### src/rtl/wb_xbar_master_arbiter.sv
// Round-robin arbiter that shares one Wishbone crossbar slave port among NUM_MASTERS
// masters; a per-bus-cycle watchdog errors and aborts accesses the slave never answers.
module wb_xbar_master_arbiter #(
  parameter int unsigned NUM_MASTERS = 2,
  parameter int unsigned ADDR_WIDTH  = 32,
  parameter int unsigned DATA_WIDTH  = 32,
  parameter int unsigned TIMEOUT     = 255
) (
  input  logic                                   clk_i,
  input  logic                                   rst_n_i,
  input  logic [NUM_MASTERS-1:0]                 m_cyc_i,
  input  logic [NUM_MASTERS-1:0]                 m_stb_i,
  input  logic [NUM_MASTERS-1:0]                 m_we_i,
  input  logic [NUM_MASTERS*ADDR_WIDTH-1:0]      m_adr_i,
  input  logic [NUM_MASTERS*(DATA_WIDTH/8)-1:0]  m_sel_i,
  input  logic [NUM_MASTERS*DATA_WIDTH-1:0]      m_dat_i,
  output logic [DATA_WIDTH-1:0]                  m_dat_o,
  output logic [NUM_MASTERS-1:0]                 m_ack_o,
  output logic [NUM_MASTERS-1:0]                 m_err_o,
  output logic [NUM_MASTERS-1:0]                 m_stall_o,
  output logic                                   s_cyc_o,
  output logic                                   s_stb_o,
  output logic                                   s_we_o,
  output logic [ADDR_WIDTH-1:0]                  s_adr_o,
  output logic [DATA_WIDTH/8-1:0]                s_sel_o,
  output logic [DATA_WIDTH-1:0]                  s_dat_o,
  input  logic                                   s_ack_i,
  input  logic                                   s_err_i,
  input  logic                                   s_stall_i,
  input  logic [DATA_WIDTH-1:0]                  s_dat_i,
  output logic [NUM_MASTERS-1:0]                 grant_o,
  output logic                                   timeout_o
);

  localparam int unsigned SEL_WIDTH = DATA_WIDTH / 8;
  localparam int unsigned IDX_W     = (NUM_MASTERS > 1) ? $clog2(NUM_MASTERS) : 1;
  localparam int unsigned WDOG_W    = 10;
  localparam int unsigned CNT_W     = 2;

  typedef enum logic [1:0] {
    ST_IDLE  = 2'd0,
    ST_OWN   = 2'd1,
    ST_ABORT = 2'd2
  } state_t;

  state_t            state;
  logic [IDX_W-1:0]  owner;
  logic [IDX_W-1:0]  last_grant;
  logic [IDX_W-1:0]  winner;
  logic [CNT_W-1:0]  outstanding;
  logic [WDOG_W-1:0] wdog;
  logic              sel_cyc;
  logic              sel_stb;
  logic              found;
  logic              any_req;
  logic              own_cyc;
  logic              full;
  logic              issue;
  logic              retire;
  logic              wdog_run;
  logic              wdog_fire;
  int unsigned       cand;

  // Owner's request muxed onto the slave port.
  always_comb begin
    sel_cyc = 1'b0;
    sel_stb = 1'b0;
    s_we_o  = 1'b0;
    s_adr_o = '0;
    s_sel_o = '0;
    s_dat_o = '0;
    for (int unsigned k = 0; k < NUM_MASTERS; k++) begin
      if (owner == IDX_W'(k)) begin
        sel_cyc = m_cyc_i[k];
        sel_stb = m_stb_i[k];
        s_we_o  = m_we_i[k];
        s_adr_o = m_adr_i[k*ADDR_WIDTH +: ADDR_WIDTH];
        s_sel_o = m_sel_i[k*SEL_WIDTH +: SEL_WIDTH];
        s_dat_o = m_dat_i[k*DATA_WIDTH +: DATA_WIDTH];
      end
    end
  end

  // A saturated outstanding counter holds off new strobes until an ack retires one.
  assign own_cyc   = (state == ST_OWN) && sel_cyc;
  assign full      = (outstanding == CNT_W'(3));
  assign s_cyc_o   = own_cyc;
  assign s_stb_o   = own_cyc && sel_stb && !full;
  assign issue     = s_stb_o && !s_stall_i;
  assign retire    = own_cyc && (s_ack_i || s_err_i);
  assign wdog_run  = own_cyc && (outstanding != '0) && !retire && !issue;
  assign wdog_fire = wdog_run && (wdog == WDOG_W'(TIMEOUT - 1));
  assign m_dat_o   = s_dat_i;
  assign any_req   = |m_cyc_i;

  // Per-master handshake returns; only the owner ever sees ack/err or a low stall.
  always_comb begin
    m_stall_o = '1;
    m_ack_o   = '0;
    m_err_o   = '0;
    for (int unsigned k = 0; k < NUM_MASTERS; k++) begin
      if (owner == IDX_W'(k)) begin
        if (state == ST_OWN) begin
          m_stall_o[k] = s_stall_i || full;
          m_ack_o[k]   = own_cyc && s_ack_i;
          m_err_o[k]   = own_cyc && s_err_i;
        end else if (state == ST_ABORT) begin
          m_err_o[k]   = timeout_o;
        end
      end
    end
  end

  // Round-robin search starting just after the previous owner.
  always_comb begin
    winner = last_grant;
    found  = 1'b0;
    cand   = 0;
    for (int unsigned i = 1; i <= NUM_MASTERS; i++) begin
      cand = 32'(last_grant) + i;
      if (cand >= NUM_MASTERS) begin
        cand = cand - NUM_MASTERS;
      end
      for (int unsigned k = 0; k < NUM_MASTERS; k++) begin
        if (!found && (k == cand) && m_cyc_i[k]) begin
          winner = IDX_W'(k);
          found  = 1'b1;
        end
      end
    end
  end

  always_ff @(posedge clk_i) begin
    if (!rst_n_i) begin
      state       <= ST_IDLE;
      owner       <= '0;
      last_grant  <= IDX_W'(NUM_MASTERS - 1);
      grant_o     <= '0;
      outstanding <= '0;
      wdog        <= '0;
      timeout_o   <= 1'b0;
    end else begin
      timeout_o <= 1'b0;
      unique case (state)
        ST_IDLE: begin
          if (any_req) begin
            owner <= winner;
            for (int unsigned k = 0; k < NUM_MASTERS; k++) begin
              grant_o[k] <= (winner == IDX_W'(k));
            end
            state <= ST_OWN;
          end
        end
        ST_OWN: begin
          if (!sel_cyc) begin
            last_grant  <= owner;
            grant_o     <= '0;
            outstanding <= '0;
            wdog        <= '0;
            state       <= ST_IDLE;
          end else if (wdog_fire) begin
            timeout_o   <= 1'b1;
            outstanding <= '0;
            wdog        <= '0;
            state       <= ST_ABORT;
          end else begin
            if (issue && !retire) begin
              outstanding <= outstanding + CNT_W'(1);
            end else if (retire && !issue && (outstanding != '0)) begin
              outstanding <= outstanding - CNT_W'(1);
            end
            wdog <= wdog_run ? (wdog + WDOG_W'(1)) : '0;
          end
        end
        ST_ABORT: begin
          last_grant <= owner;
          grant_o    <= '0;
          state      <= ST_IDLE;
        end
        default: state <= ST_IDLE;
      endcase
    end
  end

endmodule

### config.mk
export PLATFORM = ihp-sg13g2
export DESIGN_NAME = wb_xbar_master_arbiter
export DESIGN_NICKNAME = d
export VERILOG_FILES = /design/src/rtl/wb_xbar_master_arbiter.sv
export SDC_FILE = /design/constraint.sdc
export NUM_CORES = 1
export LEC_CHECK = 0
export BUFFER_PORTS_ARGS = -buffer_cell sg13g2_buf_4
export CAP_MARGIN = 10
export CORE_UTILIZATION = 39
export CTS_CLUSTER_DIAMETER = 120
export DETAILED_ROUTE_END_ITERATION = 7
export PLACE_DENSITY = 0.92
export SLEW_MARGIN = 20
export SYNTH_ARGS = -nofsm -noshare
export SYNTH_HDL_FRONTEND = slang
export SYNTH_SLANG_ARGS = --single-unit
### constraint.sdc
create_clock -name clk_i -period 2.8 [get_ports clk_i]
set_input_delay 0.28 -clock clk_i [delete_from_list [all_inputs] [get_ports clk_i]]
set_output_delay 0.28 -clock clk_i [all_outputs]
set_load 0.02 [all_outputs]
After elaboration in Yosys (flattened, before gate mapping)
Index checks and enable logic that the tools add are counted.
{ "op_classes": {"bitwise": 1, "reduce_logical": 43, "muxes": 42, "eq_ne": 10, "addsub": 7, "order_cmp": 2} }
{ "ops": {"columns": ["cell", "n"], "rows": [
  ["$mux 32", 4],
  ["$eq 1x32->1 const A", 2],
  ["$logic_not 32->1", 2],
  ["$mux 10", 3],
  ["$mux 1", 22],
  ["$logic_and 1x1->1", 21],
  ["$mux 2", 9],
  ["$add 10x1->10 const B", 1],
  ["$eq 10x8->1 const B", 1],
  ["$reduce_and 2->1", 4],
  ["$logic_not 1->1", 7],
  ["$pmux 2 s3", 1],
  ["$reduce_and 3->1", 2],
  ["$eq 2x2->1 const B", 2],
  ["$mux 4", 1],
  ["$ne 2x2->1 const B", 2],
  ["$ne 4x1->1 const B", 1],
  ["$pmux 2 s2", 1],
  ["$reduce_bool 2->1", 2],
  ["$sub 3x2->4 const B", 1],
  ["$add 1x2->3 const B", 1],
  ["$ge 3x2->1 const B", 1],
  ["$ne 3x3->1 const B", 1],
  ["$reduce_bool 3->1", 1],
  ["11 further kinds", 12]
]} }
{ "word_totals": {"in_bits": 179, "ff_bits": 19, "word_cells": 112} }

Logic depth before layout (Yosys ltp)
Gate-level depths: netlist (run 1).
{ "depth": {"depth_word": 21, "ltp_mapped": 6} }

Worst setup path before layout (run 1)
OpenSTA, ideal clock, no wires.
{ "synth_path": {"path_type": "register to output", "start": "register state[0]", "end": "output port m_err_o[0]", "path_buffers": 1, "required_time_ns": 2.520, "slack_ns": 1.611, "arrival_ns": 0.909, "stages_incl_launch_ff": 7, "path_cell_list": "dfrbpq_1 nor2b_1 buf_2 nand2_1 inv_1 a22oi_1 nor2_1"} }
{ "synth_between": {"elab_chain_len": 5, "elab_cells_between_ends": 7, "classes_between": "eq/ne: 2; mux: 3; reduce/logical: 2"} }
{ "synth_rtl": {"columns": ["item", "line", "rtl"], "rows": [
  ["start: declaration", "46", "state_t state;"],
  ["start signal: assignment", "135", "state <= ST_IDLE;"],
  ["start signal: assignment", "151", "state <= ST_OWN;"],
  ["start signal: assignment", "160", "state <= ST_IDLE;"],
  ["$eq 2x1->1", "85", "assign own_cyc = (state == ST_OWN) && sel_cyc;"],
  ["$logic_and 1x1->1", "85", null],
  ["net s_cyc_o", "21", "output logic s_cyc_o,"],
  ["$logic_and 1x1->1", "106", "m_err_o[k] = own_cyc && s_err_i;"],
  ["$mux 1", "103", "if (state == ST_OWN) begin"],
  ["$mux 1", "102", "if (owner == IDX_W'(k)) begin"],
  ["end: declaration", "19", "output logic [NUM_MASTERS-1:0] m_err_o,"]
]} }
The timed path passes the listed nets, and every way through them passes these cells.

Worst setup path in the final report (run 1)
{ "layout_path": {"start": "register owner", "end": "output port s_dat_o[22]"} }
{ "layout_between": {"elab_chain_len": 1} }
{ "layout_rtl": {"columns": ["item", "line", "rtl"], "rows": [
  ["start: declaration", "47", "logic [IDX_W-1:0] owner;"],
  ["start signal: assignment", "147", "owner <= winner;"],
  ["$mux 32", "73", "if (owner == IDX_W'(k)) begin"],
  ["end: declaration", "26", "output logic [DATA_WIDTH-1:0] s_dat_o,"]
]} }
Every way passes these cells.

==> impl_metrics.env, run 1 <==
export IMPL_status="finished, final reports clean"
export IMPL_nNetsFinal=652
export IMPL_yosysMostFrequentCell="mux2_1"
export IMPL_finalPower_mw=0.939
export IMPL_grt_usage=0.130
export IMPL_syn_area_um2=3710
export IMPL_wl_metal4_um=584
export IMPL_post_cts_resize_count=0
export IMPL_initial_utilization=0.404
export IMPL_top_layer="Metal5"
export IMPL_synth_top_flop_cell="dfrbpq_1"
export IMPL_max_cap_violations=0
export IMPL_fin_util=0.760
export IMPL_min_from="rst_n_i"
export IMPL_ir_worst_vdd_v=0.00160
export IMPL_worst_slew_pin_slew_ns=0.242
export IMPL_clockBufferDepth=2
export IMPL_dp_hpwl_um=16200
export IMPL_postLayoutCellArea_um2=6970
export IMPL_clk_pin_slew_ns=0.04
export IMPL_n_tap_cell=0
export IMPL_reg2reg_to="wdog[4]$_SDFFE_PN0P_"
export IMPL_postSynthCellCount=251
export IMPL_clock_sinks=19
export IMPL_postRouteAntennaNets=0
export IMPL_p_sw_frac=0.259
export IMPL_antenna_cells=0
export IMPL_worst_clock_skew_ns=0.00596
export IMPL_synth_area_per_cell_um2=14.8
export IMPL_synth_compound_area_frac=0.0597
export IMPL_grt_max_degree=9
export IMPL_arrival_ns=1.58
export IMPL_drt_pass1_iter_count=4
export IMPL_drc=0
export IMPL_drv_fanout=0
export IMPL_hold_path_depth=2
export IMPL_p_leak_nw=209
export IMPL_worstSetupEndpointType="output pin"
export IMPL_cts_hold_buffers=0
export IMPL_area_growth_pct=88.0
export IMPL_hold_end="last_grant$_SDFFE_PN1P_"
export IMPL_maxSlewViolCount=0
export IMPL_cp_data_required_time_ns=2.52
export IMPL_synth_cell_type_count=31
export IMPL_grt_ovfl_total=0
export IMPL_synth_xor_area_frac=0.0392
export IMPL_p_seq_frac=0.403
export IMPL_wl_metal3_um=7940
export IMPL_yosys_mux_area_fraction=0.354
export IMPL_worst_setup_path_start_kind="flop"
export IMPL_core_um2=9160
export IMPL_max_clock_freq_mhz=537
export IMPL_p_sw_mw=0.243
export IMPL_synth_top_area_share=0.343
export IMPL_die_w_um=132
export IMPL_ys_seq_area_frac=0.251
export IMPL_postPlaceCellArea_um2=6890
export IMPL_synth_simple_area_share=0.191
export IMPL_drt_total_wl_um=17400
export IMPL_setup_viol=0
export IMPL_viasPerCell=5.46
export IMPL_ys_ff_latch=19
export IMPL_power_density_nw_per_um2=135
export IMPL_rows=25
export IMPL_vias=2575
export IMPL_htreeDepth=2
export IMPL_worst_path_max_fanout=8
export IMPL_regToRegSetupSlack_ns=1.33
export IMPL_fin_setup_tns_ns=0
export IMPL_dieArea_um2=17500
export IMPL_rsz0062_at_grt="false"
export IMPL_timing_final_crit_period_ns=1.86
export IMPL_r2r_cells=6
export IMPL_antenna_found_initial=0
export IMPL_slew_headroom=0.903
export IMPL_yosys_warnings=1
export IMPL_worstSetupPathType="reg2out"
export IMPL_wl_metal2_um=8840
export IMPL_combPwrFrac=0.459
export IMPL_cts_tree="done"
export IMPL_synth_common_cells="mux2_1, buf_1, dfrbpq_1"
export IMPL_grt_pass1_vias=2559
export IMPL_drive_gt1_frac=0.498
export IMPL_routedWlPerCell_um=36.8
export IMPL_yosysTopAreaCell="mux2_1"
export IMPL_worstReg2RegStart="owner$_SDFFE_PN0P_"
export IMPL_hold_class="in2reg"
export IMPL_clk_latency_ns=0.19
export IMPL_drtIter0Drc=180
export IMPL_period_share=0.665
export IMPL_p_clk_frac=0.138
export IMPL_cts_buffers=5
export IMPL_die_y_um=132
export IMPL_gp_congestion=0.605
export IMPL_synth_comb_area_leader="multiplexers"
export IMPL_cts_root_buf="buf_4"
export IMPL_io_buffers=226
export IMPL_finalHoldViolCount=0
export IMPL_io_pins=291
export IMPL_intPower_mw=0.695
export IMPL_post_cts_setup_buffers=0
export IMPL_yosys_top_cells_area="mux2_1, dfrbpq_1, buf_1"
export IMPL_grt_pass1_wl_um=23600
==> layer usage <==
layer / global-route usage / vias to the layer above
Metal5: 0.000205 / -
Metal4: 0.0105 / 2
Metal3: 0.203 / 90
Metal2: 0.323 / 1184
Metal1: - / 1299
==> layout make-up <==
type | instances | area (µm²)
Timing Repair Buffer | 240 | 3380
Inverter | 10 | 54.4
Fill cell | 415 | 2200
Sequential cell | 19 | 931
Clock inverter | 1 | 5.44
Multi-Input combinational cell | 178 | 2380
Clock buffer | 5 | 72.6
Tie cell | 19 | 138
==> cells by family (layout without fill, tap and decap cells) <==
family                 Yosys count  in the layout
AO/OA/AOI/OAI                   21             21
flip-flops                      19             19
XOR/XNOR                        10             10
AND/OR/NAND/NOR                 75             75
buffers and inverters           53            256
other                            1             19
multiplexers                    72             72
==> sequential cells by signal, indices dropped and copies added (netlist names) <==
name         flops
grant_o          2
last_grant       1
outstanding      2
owner            1
state            2
timeout_o        1
wdog            10
==> how the worst max path moves through the flow <==
| stage | start | end | slack, ns |
|---|---|---|---|
| floorplan | state[0]$_SDFFE_PN0P_ | m_err_o[0] | 1.61 |
| global placement | owner$_SDFFE_PN0P_ | s_dat_o[22] | 1.26 |
| detailed placement | owner$_SDFFE_PN0P_ | s_dat_o[22] | 1.16 |
| CTS | owner$_SDFFE_PN0P_ | s_dat_o[22] | 0.94 |
| global route | owner$_SDFFE_PN0P_ | s_dat_o[22] | 0.82 |
| finish | owner$_SDFFE_PN0P_ | s_dat_o[22] | 0.94 |
==> power groups by stage <==
stage | clock (mW) | combinational [mW] | sequential [mW]
after global routing | 0.142 | 0.453 | 0.379
after global placement | 0 | 0.421 | 0.382
after CTS | 0.131 | 0.432 | 0.379
final | 0.130 | 0.431 | 0.379
after detailed placement | 0 | 0.431 | 0.383
after floorplan | 0 | 0.201 | 0.382
==> critical path, cell delays in order, from the launching register on <==
cell      delay, ns
dfrbpq_1       0.21
buf_1          0.20
buf_1          0.20
buf_1          0.21
buf_1          0.26
mux2_1         0.22
buf_4          0.09
==> metrics by stage <==
step | setup slack [ns] | std cells | hold WS [ns]
after floorplan | 1.61 | 269 | 0.296
after global placement | 1.26 | 466 | 0.311
after detailed placement | 1.16 | 466 | 0.316
after CTS | 0.944 | 472 | 0.251
after global routing | 0.819 | 472 | 0.244
final | 0.938 | 472 | 0.255
==> placed cells by master (no fill, tap or decap), types with 2 or more instances in the layout <==
master    count
nor4_1        3
nand3_1       4
or2_1         2
and2_1        3
or4_1         3
mux2_2        2
a221oi_1      2
inv_1        11
xnor2_1       5
and4_1        4
nand2b_1      3
tiehi        19
o21ai_1       6
xor2_1        5
nand4_1       6
mux2_1       70
nor2_1       18
and3_1        3
a22oi_1       4
dfrbpq_1     19
buf_4       231
a21oi_1       6
nor3_1       12
buf_1        14
nand2_1      10
a21o_1        2
nor2b_1       2
Note: power is estimated with default switching activity, not from simulation.
==> inputs of run 2 (changes only) <==
Settings changed: CORE_UTILIZATION 39 to 32, PLACE_DENSITY 0.92 to 0.81.
Clock period 2.8 ns to 1.7 ns, I/O delays scaled along.
==> impl_metrics.env, run 2 (same netlist as run 1, synthesis figures left out) <==
export IMPL_status="finished, final reports clean"
export IMPL_die_y_um=143
export IMPL_cts_tree="done"
export IMPL_wl_metal3_um=7400
export IMPL_drt_total_wl_um=16300
export IMPL_postPlaceCellArea_um2=6890
export IMPL_wl_metal4_um=578
export IMPL_max_clock_freq_mhz=639
export IMPL_clockBufferDepth=2
export IMPL_routedWlPerCell_um=34.4
export IMPL_rsz0062_at_grt="false"
export IMPL_drv_fanout=0
export IMPL_gp_congestion=0.513
export IMPL_cts_root_buf="buf_4"
export IMPL_regMostFlops="wdog"
export IMPL_reg2reg_to="wdog[7]$_SDFFE_PN0P_"
export IMPL_critPathTopFamily="buffers and inverters"
export IMPL_crit_buf_inv=4
export IMPL_clk_latency_ns=0.19
export IMPL_dp_hpwl_um=15200
export IMPL_dieArea_um2=20300
export IMPL_path_common_cell="buf_1"
export IMPL_viasPerCell=5.31
export IMPL_io_pins=291
export IMPL_power_density_nw_per_um2=222
export IMPL_drt_pass1_iter_count=4
export IMPL_wl_metal2_um=8280
export IMPL_slew_headroom=0.904
export IMPL_grt_max_degree=9
export IMPL_grt_usage=0.100
export IMPL_cp_slowest_cell="dfrbpq_1"
export IMPL_n_tap_cell=0
export IMPL_max_stage_delay_ns=0.26
export IMPL_ir_worst_vdd_v=0.00284
export IMPL_timing_final_crit_period_ns=1.57
export IMPL_max_cap_violations=0
export IMPL_path_cells="buf_1, buf_1, buf_1, mux2_1, buf_4"
export IMPL_worst_clock_skew_ns=0.00518
export IMPL_area_growth_pct=88.1
export IMPL_io_buffers=226
export IMPL_cts_hold_buffers=0
export IMPL_postRouteAntennaNets=0
export IMPL_finalPower_mw=1.54
export IMPL_cp_data_required_time_ns=1.53
export IMPL_crit_end="s_adr_o[24]"
export IMPL_worst_slew_pin_slew_ns=0.242
export IMPL_drc=0
export IMPL_fillers=597
export IMPL_finalHoldViolCount=0
export IMPL_hold_path_depth=2
export IMPL_final_common_cell="buf_4"
export IMPL_postLayoutCellArea_um2=6970
export IMPL_period_share=0.921
export IMPL_arrival_ns=1.40
export IMPL_worstSetupPathType="reg2out"
export IMPL_final_cell_mix="buf_4, mux2_1, dfrbpq_1, tiehi, nor2_1"
export IMPL_r2r_cells=6
export IMPL_grt_pass1_vias=2469
export IMPL_grt_pass1_wl_um=21600
export IMPL_core_um2=11300
export IMPL_worst_setup_path_start_kind="flop"
export IMPL_post_cts_setup_buffers=0
export IMPL_regToRegSetupSlack_ns=0.34
export IMPL_dp_cells=466
export IMPL_initial_utilization=0.327
export IMPL_htreeDepth=2
export IMPL_vias=2505
export IMPL_maxSlewViolCount=0
export IMPL_antenna_found_initial=0
export IMPL_die_w_um=143
export IMPL_stdcell_count=472
export IMPL_antenna_cells=0
export IMPL_largest_reg_flops=10
export IMPL_clock_sinks=19
export IMPL_critPathLaunch="owner$_SDFFE_PN0P_"
export IMPL_drive_gt1_frac=0.500
export IMPL_path_depth=5
export IMPL_cts_buffers=5
export IMPL_worst_path_max_fanout=8
export IMPL_rows=28
export IMPL_nNetsFinal=652
export IMPL_setup_viol=0
export IMPL_p_leak_nw=340
export IMPL_clk_pin_slew_ns=0.04
export IMPL_worstSetupEndpointType="output pin"
export IMPL_fin_setup_tns_ns=0
export IMPL_drtIter0Drc=232
export IMPL_grt_ovfl_total=0
export IMPL_hold_class="in2reg"
export IMPL_fin_util=0.615
export IMPL_worstReg2RegStart="state[0]$_SDFFE_PN0P_"
run 2: cell count changes in the layout (fill, tap and decap cells not counted):
cell   previous run  this run
buf_2             0         1
buf_1            14        13
run 2: final cells by class:
| cell class | count | area, µm² | share of cell area |
|---|---|---|---|
| clock buffer | 5 | 72.6 | 0.0104 |
| sequential | 19 | 931 | 0.134 |
| multi-input combinational | 178 | 2380 | 0.342 |
| inverter | 10 | 54.4 | 0.00781 |
| tie | 19 | 138 | 0.0198 |
| clock inverter | 1 | 5.44 | 0.000781 |
| timing repair buffer | 240 | 3380 | 0.486 |
run 2: metrics by stage:
step / hold slack (ns) / setup slack, ns
2_1_floorplan: 0.243 / 0.588
3_3_place_gp: 0.313 / 0.355
3_5_place_dp: 0.326 / 0.297
4_1_cts: 0.146 / 0.0864
5_1_grt: 0.143 / 0.0258
6_report: 0.150 / 0.134
run 2: repair_timing:
action,in CTS,in global routing
endpoints found under the setup margin,0,7
hold endpoints to repair,0,0
gates resized for setup,0,1
run 2: per-layer routing:
layer / share of wire / global-route usage / up-vias
Metal2: 0.51 / 0.255 / 1107
Metal1: - / - / 1301
Metal4: 0.036 / 0.00530 / 0
Metal5: 0 / 0 / -
Metal3: 0.46 / 0.153 / 97
run 2: worst min-delay path by stage:
stage	startpoint	end	slack (ns)
final	rst_n_i	last_grant$_SDFFE_PN1P_	0.15
after global routing	rst_n_i	last_grant$_SDFFE_PN1P_	0.14
after CTS	rst_n_i	last_grant$_SDFFE_PN1P_	0.15
after detailed placement	grant_o[1]$_SDFFE_PN0P_	grant_o[1]$_SDFFE_PN0P_	0.33
after global placement	wdog[9]$_SDFFE_PN0P_	wdog[9]$_SDFFE_PN0P_	0.31
after floorplan	rst_n_i	last_grant$_SDFFE_PN1P_	0.24
run 2: worst register-to-register path, stage delays in order (launching register included):
cell and delay [ns]:
dfrbpq_1 0.22, nor2b_1 0.20, buf_1 0.19, and4_1 0.24, nand4_1 0.15, xor2_1 0.12, nor3_1 0.10
run 2: power breakdown:
group / internal [mW] / switching (mW) / total (mW)
combinational: 0.420 / 0.280 / 0.701
sequential: 0.615 / 0.00882 / 0.624
clock: 0.110 / 0.108 / 0.219
total: 1.15 / 0.398 / 1.54
==> inputs of run 3 (changes only) <==
--- a/config.mk
+++ b/config.mk
@@ -13,2 +13,4 @@
 export PLACE_DENSITY = 0.81
+export RECOVER_POWER = 100
+export SETUP_SLACK_MARGIN = 0.3
 export SLEW_MARGIN = 20
--- a/constraint.sdc
+++ b/constraint.sdc
@@ -3,2 +3,2 @@
 set_output_delay 0.17 -clock clk_i [all_outputs]
-set_load 0.02 [all_outputs]
+set_load 0.1 [all_outputs]
==> impl_metrics.env, run 3 (same netlist as run 1, synthesis figures left out) <==
export IMPL_core_um2=11300
export IMPL_combPwrFrac=0.562
export IMPL_timing_final_crit_period_ns=1.45
export IMPL_maxSlewViolCount=0
export IMPL_max_clock_freq_mhz=690
export IMPL_worst_setup_path_start_kind="flop"
export IMPL_vias=2554
export IMPL_regMostFlops="wdog"
export IMPL_postLayoutCellArea_um2=6640
export IMPL_crit_buf_inv=3
export IMPL_postPlaceCellArea_um2=6910
export IMPL_die_w_um=143
export IMPL_p_leak_nw=347
export IMPL_cts_hold_buffers=0
export IMPL_worst_slew_pin_slew_ns=0.475
export IMPL_clk_pin_slew_ns=0.04
export IMPL_reg2reg_to="wdog[2]$_SDFFE_PN0P_"
export IMPL_worstSetupPathType="reg2out"
export IMPL_p_sw_mw=0.817
export IMPL_hold_slack_ns=0.156
export IMPL_antenna_found_initial=0
export IMPL_p_sw_frac=0.427
export IMPL_clockBufferDepth=2
export IMPL_postRouteAntennaNets=0
export IMPL_gp_congestion=0.544
export IMPL_grt_pass1_wl_um=21100
export IMPL_path_cells="buf_1, buf_2, mux2_1, buf_2"
export IMPL_status="finished, final reports clean"
export IMPL_max_cap_violations=0
export IMPL_power_density_nw_per_um2=288
export IMPL_regToRegSetupSlack_ns=0.36
export IMPL_n_tap_cell=0
export IMPL_drv_fanout=0
export IMPL_setup_viol=0
export IMPL_drt_total_wl_um=16000
export IMPL_htreeDepth=2
export IMPL_drive_gt1_frac=0.461
export IMPL_largest_reg_flops=10
export IMPL_hold_class="in2reg"
export IMPL_dieArea_um2=20300
export IMPL_dp_hpwl_um=14700
export IMPL_r2r_cells=6
export IMPL_final_cell_mix="buf_4, mux2_1, buf_2"
export IMPL_slew_headroom=0.811
export IMPL_hold_end="last_grant$_SDFFE_PN1P_"
export IMPL_fin_setup_tns_ns=0
export IMPL_io_buffers=226
export IMPL_rows=28
export IMPL_grt_usage=0.0974
export IMPL_cp_data_required_time_ns=1.53
export IMPL_grt_ovfl_total=0
export IMPL_drt_pass1_iter_count=4
export IMPL_fin_util=0.586
export IMPL_die_y_um=143
export IMPL_final_common_cell="buf_4"
export IMPL_grt_pass1_vias=2460
export IMPL_drc=0
export IMPL_period_share=0.853
export IMPL_worstReg2RegStart="owner$_SDFFE_PN0P_"
export IMPL_max_stage_delay_ns=0.27
export IMPL_min_from="rst_n_i"
export IMPL_finalHoldViolCount=0
export IMPL_routedWlPerCell_um=33.5
export IMPL_clock_sinks=19
export IMPL_hold_path_depth=2
export IMPL_cp_slowest_cell="dfrbpq_1"
export IMPL_worst_clock_skew_ns=0.000949
export IMPL_arrival_ns=1.28
export IMPL_cts_buffers=5
export IMPL_area_growth_pct=79.3
export IMPL_worst_path_max_fanout=8
export IMPL_path_common_cell="buf_2"
export IMPL_critPathTopFamily="buffers and inverters"
export IMPL_p_seq_frac=0.327
export IMPL_cts_root_buf="buf_4"
export IMPL_drtIter0Drc=124
export IMPL_nNetsFinal=657
export IMPL_antenna_cells=0
export IMPL_initial_utilization=0.327
export IMPL_grt_max_degree=9
export IMPL_viasPerCell=5.35
export IMPL_ir_worst_vdd_v=0.00327
export IMPL_rsz0062_at_grt="true"
export IMPL_io_pins=291
export IMPL_p_clk_frac=0.111
export IMPL_intPower_mw=1.09
export IMPL_worstSetupEndpointType="output pin"
export IMPL_clk_latency_ns=0.19
export IMPL_cts_tree="done"
[run 3: final cells by class]
cell class	instances	area (µm²)
fillers	644	4680
inverters	10	59.9
repair buffers	245	3040
clock inverters	1	5.44
multi-input cells	178	2400
clock buffers	5	72.6
flip-flops and latches	19	931
tie cells	19	138
[run 3: metal layers]
metal / vias up / wire (µm) / global-route usage
Metal5: - / 0 / 0
Metal4: 0 / 427 / 0.00231
Metal3: 84 / 7280 / 0.153
Metal2: 1160 / 8250 / 0.245
Metal1: 1310 / - / -
[run 3: power by group through the flow]
stage,registers [mW],clock network (mW),logic (mW)
after floorplan,0.639,0,0.867
after global placement,0.631,0,1.13
after detailed placement,0.631,0,1.14
after CTS,0.625,0.219,1.15
after global routing,0.625,0.241,1.11
final,0.625,0.212,1.07
[run 3: how the worst max path moves through the flow]
stage	start	end	cells past startpoint
6_report	owner$_SDFFE_PN0P_	s_dat_o[20]	4
5_1_grt	owner$_SDFFE_PN0P_	s_dat_o[22]	4
2_1_floorplan	state[0]$_SDFFE_PN0P_	m_err_o[0]	6
3_5_place_dp	owner$_SDFFE_PN0P_	s_adr_o[29]	5
3_3_place_gp	owner$_SDFFE_PN0P_	s_adr_o[25]	5
4_1_cts	owner$_SDFFE_PN0P_	s_dat_o[15]	5
[run 3: per-stage QoR]
step / setup WS, ns / instances / power [mW]
3_3_place_gp: 0.371 / 466 / 1.76
6_report: 0.250 / 477 / 1.91
4_1_cts: 0.327 / 472 / 1.99
2_1_floorplan: 0.323 / 269 / 1.51
5_1_grt: 0.145 / 477 / 1.98
3_5_place_dp: 0.338 / 466 / 1.77
[run 3: timing repair]
item | CTS | global route
resized for setup | 11 | 8
endpoints found under the setup margin | 41 | 41
pin swaps | 0 | 1
setup buffers | 0 | 5
